==> src/rtl/wide_add_pkg.sv <==
// Shared types and helpers for the wide_add_seq sequential wide adder.
package wide_add_pkg;

  typedef enum logic [1:0] {
    IDLE = 2'd0,
    RUN  = 2'd1,
    DONE = 2'd2
  } state_t;

  function automatic int clog2(input int value);
    int r;
    r = 0;
    for (int i = 0; i < 32; i++) begin
      if ((1 << r) < value) r++;
    end
    return r;
  endfunction

endpackage

==> src/rtl/add_slice.sv <==
// N-bit combinational ripple-carry full adder; the only arithmetic in wide_add_seq.
module add_slice #(
  parameter int N = 16
) (
  input  logic [N-1:0] a,
  input  logic [N-1:0] b,
  input  logic         cin,
  output logic [N-1:0] sum,
  output logic         cout
);

  logic [N:0] carry;

  assign carry[0] = cin;

  for (genvar gi = 0; gi < N; gi++) begin : g_bit
    assign sum[gi]     = a[gi] ^ b[gi] ^ carry[gi];
    assign carry[gi+1] = (a[gi] & b[gi]) | (carry[gi] & (a[gi] ^ b[gi]));
  end

  assign cout = carry[N];

endmodule

==> src/rtl/wide_add_seq.sv <==
// Adds two N*WORDS-bit operands one N-bit word per clock, LS word first.
// Optional signed-overflow output ovf is enabled by defining WIDE_ADD_SEQ_OVF_EN.
module wide_add_seq
  import wide_add_pkg::*;
#(
  parameter int N     = 16,
  parameter int WORDS = 4
) (
  input  logic               clk,
  input  logic               rst,
  input  logic               start,
  input  logic [N*WORDS-1:0] a,
  input  logic [N*WORDS-1:0] b,
  input  logic               cin,
  output logic               busy,
  output logic               done,
  output logic [N*WORDS-1:0] sum,
  output logic               cout
`ifdef WIDE_ADD_SEQ_OVF_EN
  ,
  output logic               ovf
`endif
);

  localparam int W  = N * WORDS;
  localparam int IW = (clog2(WORDS) < 1) ? 1 : clog2(WORDS);
  localparam logic [IW-1:0] IDX_LAST = IW'(WORDS - 1);

  state_t        state_reg;
  logic [W-1:0]  a_sh_reg;
  logic [W-1:0]  b_sh_reg;
  logic [W-1:0]  sum_reg;
  logic          carry_reg;
  logic [IW-1:0] idx_reg;
  logic          cout_reg;
  logic          busy_reg;
  logic          done_reg;

  logic [N-1:0]  slice_sum;
  logic          slice_cout;
  logic [W-1:0]  sum_next;

  add_slice #(.N(N)) u_slice (
    .a    (a_sh_reg[N-1:0]),
    .b    (b_sh_reg[N-1:0]),
    .cin  (carry_reg),
    .sum  (slice_sum),
    .cout (slice_cout)
  );

  // The result fills from the top so that after WORDS passes the LS word sits at bit 0.
  if (WORDS == 1) begin : g_one_word
    assign sum_next = slice_sum;
  end else begin : g_multi_word
    assign sum_next = {slice_sum, sum_reg[W-1:N]};
  end

`ifdef WIDE_ADD_SEQ_OVF_EN
  logic ovf_reg;
  logic msb_carry_in;

  // Carry into the slice MSB is recovered from its sum bit and operand bits.
  assign msb_carry_in = a_sh_reg[N-1] ^ b_sh_reg[N-1] ^ slice_sum[N-1];
  assign ovf          = ovf_reg;
`endif

  always_ff @(posedge clk) begin
    if (rst) begin
      state_reg <= IDLE;
      a_sh_reg  <= '0;
      b_sh_reg  <= '0;
      sum_reg   <= '0;
      carry_reg <= 1'b0;
      idx_reg   <= '0;
      cout_reg  <= 1'b0;
      busy_reg  <= 1'b0;
      done_reg  <= 1'b0;
`ifdef WIDE_ADD_SEQ_OVF_EN
      ovf_reg   <= 1'b0;
`endif
    end else begin
      done_reg <= 1'b0;
      case (state_reg)
        IDLE: begin
          if (start) begin
            a_sh_reg  <= a;
            b_sh_reg  <= b;
            carry_reg <= cin;
            idx_reg   <= '0;
            sum_reg   <= '0;
            busy_reg  <= 1'b1;
`ifdef WIDE_ADD_SEQ_OVF_EN
            ovf_reg   <= 1'b0;
`endif
            state_reg <= RUN;
          end
        end
        RUN: begin
          sum_reg   <= sum_next;
          a_sh_reg  <= a_sh_reg >> N;
          b_sh_reg  <= b_sh_reg >> N;
          carry_reg <= slice_cout;
          idx_reg   <= idx_reg + IW'(1);
          if (idx_reg == IDX_LAST) begin
            cout_reg  <= slice_cout;
`ifdef WIDE_ADD_SEQ_OVF_EN
            ovf_reg   <= msb_carry_in ^ slice_cout;
`endif
            done_reg  <= 1'b1;
            state_reg <= DONE;
          end
        end
        DONE: begin
          busy_reg  <= 1'b0;
          state_reg <= IDLE;
        end
        default: begin
          busy_reg  <= 1'b0;
          state_reg <= IDLE;
        end
      endcase
    end
  end

  assign busy = busy_reg;
  assign done = done_reg;
  assign sum  = sum_reg;
  assign cout = cout_reg;

endmodule

==> config.mk <==
export PLATFORM = ihp-sg13g2
export DESIGN_NAME = wide_add_seq
export DESIGN_NICKNAME = d
export VERILOG_FILES = /design/src/rtl/wide_add_pkg.sv /design/src/rtl/add_slice.sv /design/src/rtl/wide_add_seq.sv
export SDC_FILE = /design/constraint.sdc
export NUM_CORES = 1
export LEC_CHECK = 0
export BUFFER_PORTS_ARGS = -buffer_cell sg13g2_buf_4
export CAP_MARGIN = 0
export CORE_MARGIN = 20
export CORE_UTILIZATION = 55
export CTS_CLUSTER_SIZE = 5
export DETAILED_ROUTE_END_ITERATION = 10
export PLACE_DENSITY = 0.79
export SYNTH_ARGS = -nofsm -noshare
export SYNTH_HDL_FRONTEND = slang
export SYNTH_HIERARCHICAL = 1
export SYNTH_SLANG_ARGS = --single-unit
export TNS_END_PERCENT = 1
==> constraint.sdc <==
create_clock -name clk -period 3.3 [get_ports clk]
set_clock_uncertainty 0.1 [all_clocks]
set_input_delay 0.66 -clock clk [delete_from_list [all_inputs] [get_ports clk]]
set_output_delay 0.66 -clock clk [all_outputs]
set_load 0.1 [all_outputs]
# Yosys cells after proc, flatten, opt, wreduce, memory -nomap -nowiden
# Cells that the tools add are included.
# op_classes
n_addsub	1
mul	0
div_mod_pow	0
n_lt_le_gt_ge	0
eq_ne	4
shift	0
mux	16
bitwise	81
reduce_logical	7
# ops
operator	n
$pmux W64 S2	3
$mux W64	3
$and A1 B1 Y1	32
$xor A1 B1 Y1	32
$or A1 B1 Y1	16
$pmux W2 S2	2
$reduce_and A2 Y1	4
$mux W2	3
$ne A2 B2 Y1 const B	2
$pmux W1 S2	2
$mux W1	3
$add A2 B1 Y2 const B	1
$eq A2 B1 Y1 const B	1
$eq A2 B2 Y1 const B	1
$logic_not A2 Y1	1
$reduce_bool A2 Y1	1
$reduce_or A2 Y1	1
$not A1 Y1	1
# word_totals
register_bits	200
latch_bits	0
ramBits	0
romBits	0
n_memories	0

# Depth between registers and ports, before layout
# Gate-level depths: netlist of run 1.
# logic_depth
word_depth	34
depth_mapped	12
depth_no_buf	12

# By module
# The synthesis of run 1 kept the hierarchy.
# by_module_without_submodules
module	instances	cells_each	area_per_inst_um2
wide_add_seq	1	1018	20232.3
add_slice	1	149	1536.6

# Worst setup path after synthesis of run 1
# Ideal clock, no wire load.
# synth_timing
path_type	register -> register
from	reg b_sh_reg[3]
to	reg carry_reg
setup_ns	0.124
t_arrival_ns	1.641
t_required_ns	3.076
setup_slack_ns	1.435
path_stages_with_launch	13
path_buffers	0
synth_period_minus_slack_ns	1.865
cell_sequence	dfrbpq_1 > a22oi_1 > nand3_1 > o21ai_1 > or2_2 > a22oi_1 > o21ai_1 > a221oi_1 > nor4_1 > a221oi_1 > mux2_1 > nor3_2 > nor3_2
# synth_between
elab_chain_cells	28
elab_cells_between_ends	29
cone_classes	mux (1); bitwise (28)
# synth_lines
element	line	source
from (decl)	wide_add_seq.sv:31	logic [W-1:0] b_sh_reg;
from (signal assigned)	wide_add_seq.sv:101	b_sh_reg <= b_sh_reg >> N;
$xor A1 B1 Y1	add_slice.sv:18	assign carry[gi+1] = (a[gi] & b[gi]) | (carry[gi] & (a[gi] ^ b[gi]));
$and A1 B1 Y1	add_slice.sv:18	
$or A1 B1 Y1 (*)	add_slice.sv:18	
$and A1 B1 Y1 (*)	add_slice.sv:18	
$or A1 B1 Y1 (*)	add_slice.sv:18	
$and A1 B1 Y1 (*)	add_slice.sv:18	
$or A1 B1 Y1 (*)	add_slice.sv:18	
$and A1 B1 Y1 (*)	add_slice.sv:18	
[13 not listed]	-	
$and A1 B1 Y1 (*)	add_slice.sv:18	
$or A1 B1 Y1 (*)	add_slice.sv:18	
$and A1 B1 Y1 (*)	add_slice.sv:18	
$or A1 B1 Y1 (*)	add_slice.sv:18	
$and A1 B1 Y1 (*)	add_slice.sv:18	
$or A1 B1 Y1 (*)	add_slice.sv:18	
named net slice_cout	wide_add_seq.sv:40	logic slice_cout;
$pmux W1 S2 (*)	wide_add_seq.sv:83	case (state_reg)
to (signal assigned)	wide_add_seq.sv:88	carry_reg <= cin;
to (signal assigned)	wide_add_seq.sv:102	carry_reg <= slice_cout;
to (decl)	wide_add_seq.sv:33	logic carry_reg;
# Mark *: on every way through the listed nets, which the timed path passes. The rest lies on a longest branch.
# A chain may end at the register's enable or synchronous reset.

# Worst setup path in the final report of run 1
# layout_timing
from	reg a_sh_reg[2]
to	reg carry_reg
# layout_between
elab_chain_cells	30
elab_cells_between_ends	31
cone_classes	mux (1); bitwise (30)
# layout_lines
element	line	source
from (decl)	wide_add_seq.sv:30	logic [W-1:0] a_sh_reg;
from (signal assigned)	wide_add_seq.sv:100	a_sh_reg <= a_sh_reg >> N;
$xor A1 B1 Y1	add_slice.sv:18	
$and A1 B1 Y1	add_slice.sv:18	
$or A1 B1 Y1 (*)	add_slice.sv:18	
$and A1 B1 Y1 (*)	add_slice.sv:18	
$or A1 B1 Y1 (*)	add_slice.sv:18	
$and A1 B1 Y1 (*)	add_slice.sv:18	
$or A1 B1 Y1 (*)	add_slice.sv:18	
$and A1 B1 Y1 (*)	add_slice.sv:18	
[15 not listed]	-	
$and A1 B1 Y1 (*)	add_slice.sv:18	
$or A1 B1 Y1 (*)	add_slice.sv:18	
$and A1 B1 Y1 (*)	add_slice.sv:18	
$or A1 B1 Y1 (*)	add_slice.sv:18	
$and A1 B1 Y1 (*)	add_slice.sv:18	
$or A1 B1 Y1 (*)	add_slice.sv:18	
named net slice_cout	wide_add_seq.sv:40	
$pmux W1 S2 (*)	wide_add_seq.sv:83	
# Marks and branches as above.

==> results list, run 1 <==
- After clock tree synthesis, the flow added hold-fix buffers numbering 0.
* First-pass GRT wire length: 69.8 mm
* Critical path peak fanout: 6
- Uppermost metal layer occupied by signal nets: Metal5
- Counting along the longest clock path gives a buffer depth of 3.
- Via count of the first global-routing pass: 9,896
- Highest ir drop seen on vdd: 3.81 mV
- Proportion of synthesized area in mux cells: 8.08%
- The H-tree generated during clock tree synthesis spans 5 levels.
- The die covers 0.0571 mm².
- The floorplan has 51 rows.
- From synthesis to final layout, the design area changed by 22.7%.
- Summing the areas of all compound-gate instances in the mapped netlist gives 14.8% of the synthesized area.
* End of the worst register-to-register path: carry_reg
- By instance count, the leading cell after synthesis is sg13g2_dfrbpq_1.
* Cell types with the largest area share after synthesis: sg13g2_dfrbpq_1, sg13g2_nor3_2, sg13g2_mux2_1
* Count of clock tree sinks: 200
* Maximum number of pins on one net before global-route repair: 17
- Worst reg2reg path startpoint: a_sh_reg[2]
* Termination of the worst setup path: carry_reg
- The number of max-fanout violations in the final report came to 1.
- Mean area per synthesized cell: 18.7 µm²
- After detailed routing, the average wire length per cell comes to 27.3 µm.
* Root buffer cell: sg13g2_buf_8
* Leakage power figure: 915 nW
* Setup fix buffers added after clock tree synthesis: 0
* Post-route Metal2 wirelength: 24.8 mm
- Remaining design rule violation count: 0
* Number of nets with antenna violations after routing: 0
* Detailed Route WL: 45.4 mm
* Well-tap cell count: 0
- Port buffering added 198 buffers.
* Post-Synthesis Cell Area: 0.0218 mm²
- After synthesis the netlist holds a flip-flop and latch count of 200.
- In this run the count of I/O pins placed on the die edge is 199.
- Clock tree from TritonCTS: built
- Of the synthesized area, sequential elements account for 45.0%.
- Final worst path period need: 2.23 ns
- At the end of the flow, the number of nets in the layout was 1,792.
* Maximum single-stage delay on the critical path: 0.29 ns
- The synthesized design devotes to its leading area cell type 45.0% of total area.
- Cells with a size suffix above 1 make up 25.9% of the layout.
- Die Ht: 239 µm
* Setup repair after global routing missed its margin: no
- The tool flagged a number of max-cap violations equal to 0.
* Metal3 layer wire length in the routed design: 19.4 mm
* Gr usage total: 10.3%
- The worst setup path is of the reg -> reg kind.
* Top_reg_cell synth: sg13g2_dfrbpq_1
- The number of failing hold endpoints at the final stage came to 0.
* Headroom to the max-slew limit: 83.3%
- After Yosys synthesis, and, or, nand and nor cells account for 20.0% of the synthesized area.
* Violated checks: max-fanout violations
- Counting instances in the post-synthesis netlist gives the leading cell types as sg13g2_dfrbpq_1, sg13g2_a21oi_1, sg13g2_nor3_2.
- At the pin with the least slew margin, the transition time is 0.419 ns.
- In this run the cell area measured after placement is 0.0252 mm².
- The total overflow left after global routing is 0.
- Metal4 routed WL: 1.20 mm
- The number of antenna diodes in the final layout is 0.
- At the end of the flow the core is filled with cells to 69.7%.
- Die span in x: 239 µm
- The initial utilization of the core area, before any placement, comes to 56.8%.
- Measured in cells, the most critical reg-to-reg path has a length of 12.
- Post-Synthesis Cells: 1,167
- Insertion delay of the later-clocked pin in the worst-skew pair: 0.37 ns
- After routing, the total negative slack on setup checks comes to 0 ns.
* Tightest Hold Check Type: reg -> reg
- Sum of net half-perimeters after detailed placement: 36.4 mm
* Number of resized instances in the post-cts repair step: 0
- The slowest stage of the critical path is the sg13g2_nor4_1 cell.
* Critical Path AT: 2.38 ns
- Antenna violations before repair: 0
- Number of search-and-repair iterations in the first detailed-routing pass: 4
- Crit. End Element: flip-flop
- Total vias in the final route: 9,732
- Required time reported for the critical path endpoint: 3.45 ns
- Vias per std cell: 5.84
* Startpoint type of the worst setup path: flip-flop
- Outcome: finished, violations left
- Ratio of total power to cell area: 244 mW/mm²
- After routing the design area is 0.0267 mm².
* Worst setup path startpoint: a_sh_reg[2]
- Synthesis instantiated 37 different standard cells from the library.
* Initial DRC Count: 679
- Clock slew at reported path FFs: 0.03 ns
* Warnings, synthesis: 4
- Walking the worst path, the cells encountered are a22oi_1, nand3_1, o21ai_1, or2_2, a22oi_1, o21ai_1, a221oi_1, nor4_1, a221oi_1, mux2_1, nor3_2, nor3_2.
- The core region is 0.0383 mm².
* Dominant combinational cell family by area after synthesis: simple AND/OR/NAND/NOR gates
- The number of max-slew violations in the final report came to 0.
* Largest area contributor in the netlist: sg13g2_dfrbpq_1
* Total setup violations reported at the end of the flow: 0
- Number of buffers inserted during clock tree synthesis: 49
- The setup check on the worst reg-to-reg path leaves a slack of 1.07 ns.
- The synthesized netlist devotes 2.07% of its cell area to XOR and XNOR gates.
* Final worst-path cycle share: 67.4%
- Routability-driven placement congestion ratio: 0.578
- Maximum clock frequency: 449 MHz
[how the worst min path moves through the flow]
stage / end / slack, ns / cells after the start / start
floorplan: b_sh_reg[35] / 0.17 / 2 / b_sh_reg[35]
global placement: b_sh_reg[47] / 0.18 / 2 / b_sh_reg[47]
detailed placement: a_sh_reg[29] / 0.19 / 2 / a_sh_reg[29]
CTS: a_sh_reg[20] / 0.20 / 2 / a_sh_reg[20]
global route: a_sh_reg[29] / 0.21 / 2 / a_sh_reg[29]
finish: a_sh_reg[36] / 0.19 / 2 / a_sh_reg[36]
[layer usage]
metal   vias up  global-route usage (%)
Metal1     5117                       -
Metal3      207                    15.6
Metal4        2                  0.0680
Metal2     4406                    26.9
Metal5        -                       0
[worst max-delay path: cells and delay by family (launching register included)]
family,cells,cell delay (ns)
DFF,1,0.22
muxes,1,0.18
and+or+nand+nor,5,0.67
AOI/OAI and AO/OA,6,0.94
[power breakdown]
part / internal, W / total, W / switching [W]
Clock: 0.00145 / 0.00219 / 0.000747
Combinational: 0.000346 / 0.000775 / 0.000428
Sequential: 0.00346 / 0.00354 / 0.0000853
Total: 0.00525 / 0.00651 / 0.00126
[per-stage QoR]
step	setup slack, ns	hold WS, ns	power (W)	std cells
3_5_place_dp	1.09	0.188	0.00434	1609
6_report	1.07	0.192	0.00651	1666
2_1_floorplan	1.43	0.170	0.00419	1366
5_1_grt	0.900	0.211	0.00670	1666
4_1_cts	1.08	0.196	0.00652	1666
3_3_place_gp	1.20	0.182	0.00432	1609
[layout make-up]
type,count,area (µm²)
tie cells,200,1450
repair buffers,364,4090
flip-flops and latches,200,9800
fillers,1787,11600
clock buffers,49,1500
inverters,8,49.0
clock inverters,8,43.5
multi-input cells,837,9780
[cell usage in the layout, fill, tap and decap left out, types with 3 or more instances in the layout]
cell type        Yosys  layout
sg13g2_dfrbpq_1    200     200
sg13g2_tiehi         1     200
sg13g2_buf_4        20     199
sg13g2_a21oi_1     175     175
sg13g2_buf_1        30     163
sg13g2_nor3_2      144     144
sg13g2_o21ai_1     114     114
sg13g2_mux2_1       97      97
sg13g2_nand2_1      77      77
sg13g2_nor3_1       57      57
sg13g2_nand3_1      45      45
sg13g2_buf_8        35      33
sg13g2_a21oi_2      30      30
sg13g2_xnor2_1      24      24
sg13g2_nor2_1       16      16
sg13g2_buf_16       13      16
sg13g2_inv_1         7      15
sg13g2_a22oi_1       7       7
sg13g2_xor2_1        7       7
sg13g2_nor4_1        7       7
sg13g2_and2_1        6       6
sg13g2_or2_1         6       6
sg13g2_a221oi_1      4       4
sg13g2_nor2b_1       3       3
sg13g2_nand2b_1      3       3
sg13g2_a21o_1        3       3
[cell families (layout without fill, tap and decap cells)]
kind of cell              Yosys count  in the layout
other                               1            200
AOI/OAI and AO/OA                 333            333
muxes                              97             97
buffers and inverters             129            429
DFF                               200            200
xor gates and xnor gates           31             31
and+or+nand+nor                   376            376
(Power assumes the default switching activity.)
==> run 2, diff against run 1 <==
--- a/config.mk
+++ b/config.mk
@@ -5,13 +5,14 @@
 export SDC_FILE = /design/constraint.sdc
 export NUM_CORES = 1
 export LEC_CHECK = 0
+export ABC_AREA = 1
 export BUFFER_PORTS_ARGS = -buffer_cell sg13g2_buf_4
 export CAP_MARGIN = 0
 export CORE_MARGIN = 20
 export CORE_UTILIZATION = 55
 export CTS_CLUSTER_SIZE = 5
 export DETAILED_ROUTE_END_ITERATION = 10
-export PLACE_DENSITY = 0.79
+export PLACE_DENSITY = 0.78
 export SYNTH_ARGS = -nofsm -noshare
 export SYNTH_HDL_FRONTEND = slang
 export SYNTH_HIERARCHICAL = 1
==> constraint.sdc (replaced) <==
create_clock -name clk -period 2.25 [get_ports clk]
set_clock_uncertainty 0.1 [all_clocks]
set_input_delay 0.45 -clock clk [delete_from_list [all_inputs] [get_ports clk]]
set_output_delay 0.45 -clock clk [all_outputs]
set_load 0.1 [all_outputs]
==> run 2 against run 1 <==
  * The flow still finishes with violations (max-fanout violations)
  * Wire length down 3.1%
  * Maximum frequency up 0.72%
  * Utilization down 2.0 points
  * Worst hold slack worse by 0.033 ns
  * Power up 48%
  * Combinational power up 61%
  * Critical endpoint unchanged
  * Largest cell class is now multi-input combinational cells
  * Largest power group unchanged
==> results list, run 2 <==
- The flow ran to the end, but the final reports show violations.
* Violated checks: max-fanout violations
* Critical path peak fanout: 3
- Mean area per synthesized cell: 16.7 µm²
* Cell family with most CP delay: simple AND/OR/NAND/NOR gates
* Via count of the first global-routing pass: 10,100
- Leakage power figure: 1010 nW
- Crit. End Element: flip-flop
* Highest ir drop seen on vdd: 12.4 mV
* Antenna violations before repair: 0
* Number of buffers between clock root and the deepest sink: 3
- Final instance area: 0.0278 mm²
- Entering global routing, the biggest net connects 17 pins.
- Timing would allow up to 453 MHz.
* Commonest non-fill, non-tap cell in the layout: sg13g2_nand2_1
- Tightest Hold Check Type: in -> reg
- Start-to-end type of the worst setup path: reg -> reg
- In this run, synthesis produced a sequential element count of 200.
- 199 I/O pins were placed.
- Most common cell type on the critical path: sg13g2_nand2_2
* Worst setup margin: 0.0402 ns
- The most critical setup path has its startpoint at b_sh_reg[0].
* Share of cells above drive strength 1: 42.2%
- In this run the critical register-to-register path is launched from b_sh_reg[0].
* Fraction of synthesized cell area taken by the top area cell type: 42.5%
- After detailed routing, the average wire length per cell comes to 23.2 µm.
- TritonCTS built the clock tree.
- Along the worst hold path, the cell count comes to 3.
- Die span in x: 245 µm
- CP max-delay cell: sg13g2_dfrbpq_2
- Area added between synthesis and finish: 20.5%
* Die Ht: 245 µm
* Post-route setup TNS: 0 ns
- Count of different cell masters after synthesis: 26
* Worst setup slack before clock tree synthesis: -0.0143 ns
- In this run the number of cells on the critical path is 36.
* Total setup violations reported at the end of the flow: 0
* Number of nets with antenna violations after routing: 0
- Final worst path period need: 2.21 ns
- The worst setup path is launched from a flip-flop.
- Number of search-and-repair iterations in the first detailed-routing pass: 4
- The clock network is responsible for 33.6% of the overall power.
* Port Buffer Count: 198
- After legalization and detailed placement, the total HPWL measured 35.3 mm.
- The number of max-fanout violations in the final report was 1.
- For this run, the leading register cell type out of synthesis is sg13g2_dfrbpq_1.
- After the first detailed-routing iteration, the DRC count stood at 456.
- By count the netlist is led by sg13g2_nand2_1, sg13g2_nand2_2, sg13g2_dfrbpq_1.
- In this run the register-to-register setup slack is 0.04 ns.
- The number of failing hold endpoints at the final stage came to 0.
* Number of buffers inserted during clock tree synthesis: 49
- Fraction of power spent switching nets: 20.0%
- Clock slew at reported path FFs: 0.03 ns
* Finished Layout Cells: 1,893
- Termination of the worst setup path: carry_reg
- Maximum single-stage delay on the critical path: 0.19 ns
- By area the synthesized netlist is led by sg13g2_dfrbpq_1, sg13g2_nand2_2, sg13g2_nand2_1.
- Once placement finished, the instance area stood at 0.0261 mm².
- Summed over all nets, the switching power comes to 0.00194 W.
- Sequential fraction of the synthesis area: 42.5%
* Warnings, synthesis: 4
- The clock net in this run drives a total of 200 sinks.
* Slew at the pin closest to its max-slew limit: 0.432 ns
- Setup repair after global routing missed its margin: yes
- Effective utilization at floorplan: 56.2%
- In this run the power density over the cells is 348 mW/mm².
- Number of max-slew violations in the final report: 0
- Row generation in the floorplan step produced 53 rows.
- Synthesis produced 1,379 cells.
- The share of total power dissipated in combinational logic is 12.9%.
- Vias per std cell: 5.05
- Max Cap Viol: 0
* Final worst hold slack: 0.159 ns
* Worst-case reg-to-reg path depth: 36
- The die covers 0.0599 mm².
- In the final design database the tool counted 2,019 nets.
* Count of buffer and inverter cells on the critical path: 0
- Routability-driven placement congestion ratio: 0.552
- Root buffer cell: sg13g2_buf_8
- Top library cells by usage in the layout, fill and taps aside: sg13g2_nand2_1, sg13g2_nand2_2, sg13g2_tiehi, sg13g2_buf_4, sg13g2_dfrbpq_1
* Headroom to the max-slew limit: 82.8%
* Post-Synthesis Cell Area: 0.0230 mm²
- Share of total power in sequential cells: 53.5%
- Cell total after placement: 1,829
* End of the worst register-to-register path: carry_reg
- Critical Path AT: 2.38 ns
* Internal cell power: 0.00773 W
- The H-tree generated during clock tree synthesis spans 5 levels.
- In the post-synthesis netlist, the cell with the most instances is sg13g2_nand2_1.
- The repair_antennas step left the layout with diodes totalling 0.
- Well-tap cell count: 0
- The routed design has 44.0 mm of wire.
* Gr usage total: 9.80%
- First-pass GRT wire length: 67.9 mm
- The biggest area contributor in the post-synthesis netlist is sg13g2_dfrbpq_1.
- In this run, post-CTS hold repair placed 0 buffers.
- Required time reported for the critical path endpoint: 2.42 ns
- Summed over all layers, the global routing overflow is 0.
* Std-Cell Core Area: 0.0410 mm²
* Total vias in the final route: 9,560
- Final worst-path cycle share: 98.2%
- Remaining design rule violation count: 0
* Insertion delay of the later-clocked pin in the worst-skew pair: 0.38 ns
## run 2: layout make-up
type	instances	area (µm²)
fill	2034	13200
multi-input combinational	1071	10800
sequential	200	9800
timing repair buffer	357	4060
clock buffer	49	1500
tie	200	1450
inverter	8	68.9
clock inverter	8	43.5
## run 2: worst min path at each step
| stage | from | end | slack (ns) |
|---|---|---|---|
| final | a[55] | a_sh_reg[55] | 0.16 |
| after global routing | a[56] | a_sh_reg[56] | 0.13 |
| after CTS | a[55] | a_sh_reg[55] | 0.14 |
| after detailed placement | b_sh_reg[58] | b_sh_reg[58] | 0.19 |
| after global placement | busy | busy | 0.18 |
| after floorplan | a_sh_reg[48] | a_sh_reg[48] | 0.18 |
## run 2: metrics by stage
step	total power, W	util [%]
6_report	0.00967	67.8
3_5_place_dp	0.00645	63.8
5_1_grt	0.00998	67.8
2_1_floorplan	0.00629	-
4_1_cts	0.00970	67.6
3_3_place_gp	0.00643	63.8
## run 2: what timing repair did
action | CTS | global route
gates resized for setup | 3 | 2
setup buffers | 1 | 6
endpoints found under the setup margin | 1 | 4
pin swaps | 1 | 6
## run 2: cell families after synthesis
group                  count (synthesis)  synth area share [%]
AND/OR/NAND/NOR                      940                  38.9
flip-flops                           200                  42.5
buffers and inverters                107                  10.4
AO/OA/AOI/OAI                        101                  6.25
XOR/XNOR                              30                  1.89
other                                  1                0.0315
## run 2: layer usage
metal   share of wire, %  track usage [%]  vias to the layer above  routed length [µm]
Metal4               1.7           0.0882                        0                 754
Metal1                 -                -                     5286                   -
Metal3                44             15.2                       94               19100
Metal2                55             24.9                     4180               24100
Metal5                 0                0                        -                   0
## run 2: power by group through the flow
| stage | logic, W | clock network (W) | registers [W] |
|---|---|---|---|
| 2_1_floorplan | 0.00102 | 0 | 0.00527 |
| 3_3_place_gp | 0.00122 | 0 | 0.00521 |
| 3_5_place_dp | 0.00123 | 0 | 0.00522 |
| 4_1_cts | 0.00124 | 0.00328 | 0.00518 |
| 5_1_grt | 0.00137 | 0.00343 | 0.00519 |
| 6_report | 0.00125 | 0.00325 | 0.00517 |
## run 2: worst register-to-register path, delay by kind of cell (launching register included)
family / cells / stage delay, ns
simple gates: 35 / 1.78
flops: 1 / 0.19
compound gates: 1 / 0.08
==> run 3, diff against run 2 <==
--- a/config.mk
+++ b/config.mk
@@ -13,6 +13,7 @@
 export CTS_CLUSTER_SIZE = 5
 export DETAILED_ROUTE_END_ITERATION = 10
 export PLACE_DENSITY = 0.78
+export SETUP_SLACK_MARGIN = 0.05
 export SYNTH_ARGS = -nofsm -noshare
 export SYNTH_HDL_FRONTEND = slang
 export SYNTH_HIERARCHICAL = 1
==> run 3 against run 2 <==
  * The flow still finishes with violations (max-fanout violations)
  * Critical path depth did not move
  * Register-to-register slack improved by 0.04 ns
  * Worst hold slack improved by 0.0019 ns
  * Maximum frequency rose by 2.0%
  * Count of clock-buffer cells in the layout did not move
  * Clock power barely moved
  * Global-route usage barely moved
  * Die area did not move
  * Largest cell class unchanged
  * Largest power group unchanged
  * Highest routed layer unchanged
==> results list, run 3 (synthesized netlist as in run 2, its figures left out) <==
* Outcome: finished, violations left
- The final reports fail on max-fanout violations.
- Number of search-and-repair iterations in the first detailed-routing pass: 4
* Via count of the first global-routing pass: 10,100
- The clock drives 200 sinks.
- Start-to-end type of the worst setup path: reg -> reg
- # rows: 53
- 199 I/O pins were placed.
- The library cells used most frequently in the layout, excluding fill and tap cells, are sg13g2_nand2_1, sg13g2_nand2_2, sg13g2_tiehi, sg13g2_buf_4, sg13g2_dfrbpq_1.
* Number of buffers inserted during clock tree synthesis: 49
* Initial DRC Count: 468
- Once detailed placement completed, the half-perimeter wirelength came to 35.3 mm.
- Critical path peak fanout: 3
- The final route contains 9,559 vias.
- After layout, the worst setup slack is 0.0827 ns.
- Setup repair after global routing could not meet its margin everywhere.
- Max Cap Viol: 0
* Final instance area: 0.0278 mm²
- VDD sags by at most 12.4 mV.
- The post-route netlist has 42.2% of its cells at a drive strength greater than 1.
- The total overflow left after global routing is 0.
- DR WL/cell: 23.2 µm
- In this run switching power makes up 20.0% of total power.
* Power consumption: 0.00967 W
- In this run the remaining antenna-violating nets after routing total 0.
- Cell internal power was estimated by the tool at 0.00773 W.
- Number of max-slew violations in the final report: 0
- # H-tree levels: 5
- Final-layout fill cell count: 2,033
* Slew at the pin closest to its max-slew limit: 0.442 ns
- The area growth from synthesis to layout is 20.7%.
- In the final design database the tool counted 2,023 nets.
* Net switching power of the design: 0.00194 W
- Total die area: 0.0599 mm²
- Derived from the worst setup path, the maximum achievable clock frequency is 461 MHz.
* Maximum number of pins on one net before global-route repair: 17
- Maximum single-stage delay on the critical path: 0.19 ns
- CP max-delay cell: sg13g2_dfrbpq_2
- At the placement stage, the worst setup path has a slack of -0.0143 ns.
- Leakage power figure: 1010 nW
- Number of buffers between clock root and the deepest sink: 3
- In this run the most critical hold path is launched from a[56].
* Root buffer cell: sg13g2_buf_8
* Detailed Route WL: 44.1 mm
* Insertion delay of the later-clocked pin in the worst-skew pair: 0.38 ns
- Antenna cells: 0
- Grouping stages by cell kind, the critical path spends the most delay in simple AND/OR/NAND/NOR gates.
- Most common cell type on the critical path: sg13g2_nand2_2
* Remaining design rule violation count: 0
- The sequential cells in the finished layout cover a total of 0.00981 mm².
- In this run the horizontal extent of the chip is 245 µm.
- The clock network accounts for 33.5% of the total power.
- The path class of the tightest hold or removal check is in -> reg.
- Sequential cells burn 53.5% of the power.
* Final hold vios: 0
- Well-tap cell count: 0
* Total setup violations reported at the end of the flow: 0
* Required time reported for the critical path endpoint: 2.42 ns
- Clock slew at reported path FFs: 0.03 ns
* Startpoint type of the worst setup path: flip-flop
- Measured along the y axis, the die boundary spans 245 µm.
- Std-Cell Core Area: 0.0410 mm²
* Pins over their fanout limit: 1
- In this run the power density over the cells is 348 mW/mm².
* Placed instance area: 0.0261 mm²
* Routability-driven placement congestion ratio: 0.552
- The startpoint identified for the worst register-to-register timing path is b_sh_reg[0].
- Dividing the detail-routed via count by the number of cells gives 5.04.
* Final worst path period need: 2.17 ns
- Headroom to the max-slew limit: 82.4%
- Commonest non-fill, non-tap cell in the layout: sg13g2_nand2_1
* Worst setup path startpoint: b_sh_reg[0]
* Count of buffer and inverter cells on the critical path: 0
* Critical Path AT: 2.33 ns
- Antenna violations before repair: 0
- Final worst-path cycle share: 96.3%
- Crit. End Element: flip-flop
- The first global-routing pass estimated 68.1 mm of wire.
* Port Buffer Count: 198
- Combinational logic burns 12.9% of the power.
- Fraction of the core area covered by cells at the end of the flow: 67.9%
- Clock tree from TritonCTS: built
* Final worst hold slack: 0.161 ns
- Gr usage total: 9.83%
- For this configuration, the core starts out at a cell density of 56.2%.
* Area used by multi-input combinational logic: 0.0108 mm²
## run 3: changes by cell type in the layout (fill, tap and decap cells not counted)
cell	before	now
sg13g2_nand2_1	305	304
sg13g2_nand2_2	232	233
sg13g2_dfrbpq_2	3	5
sg13g2_dfrbpq_1	197	195
sg13g2_buf_1	150	154
## run 3: power by group through the flow
stage	sequential (W)	clock, W	combinational [W]
3_3_place_gp	0.00521	0	0.00122
4_1_cts	0.00518	0.00328	0.00124
5_1_grt	0.00519	0.00343	0.00137
6_report	0.00518	0.00324	0.00125
3_5_place_dp	0.00522	0	0.00123
2_1_floorplan	0.00527	0	0.00102
## run 3: final cells by class
cell class,count,area share [%]
repair buffers,361,14.7
clock buffers,49,5.41
tie cells,200,5.22
flip-flops and latches,200,35.3
inverters,8,0.248
multi-input cells,1071,39.0
clock inverters,8,0.157
## run 3: worst paths after layout
kind | end | slack (ns) | cells after the start
hold / removal | a_sh_reg[56] | 0.16 | 3
setup / recovery | carry_reg | 0.08 | 36
hold reg to reg | b_sh_reg[56] | 0.20 | 2
setup reg to reg | carry_reg | 0.08 | 36
## run 3: routing by layer
layer   track usage, %  wire length [µm]  vias to the layer above
Metal1               -                 -                     5296
Metal2            25.1             24100                     4153
Metal3            15.2             19100                      110
Metal4          0.0882               855                        0
Metal5               0                 0                        -
## run 3: what timing repair did
action	4_1_cts	5_1_grt
setup buffers	6	5
endpoints found under the setup margin	1	4
resized for setup	5	3
hold buffers	0	0
pin swaps	4	8
## run 3: per-stage QoR
stage	cells	TNS, ns
floorplan	1578	0
global route	1897	-0.0719
CTS	1892	0
finish	1897	0
detailed placement	1829	-0.0143
global placement	1829	0
## run 3: worst register-to-register path: cells and delay by family, from the launching register on
kind             cells  stage delay [ns]
flip-flops           1             0.19
AND/OR/NAND/NOR     35             1.74
AO/OA/AOI/OAI        1             0.07
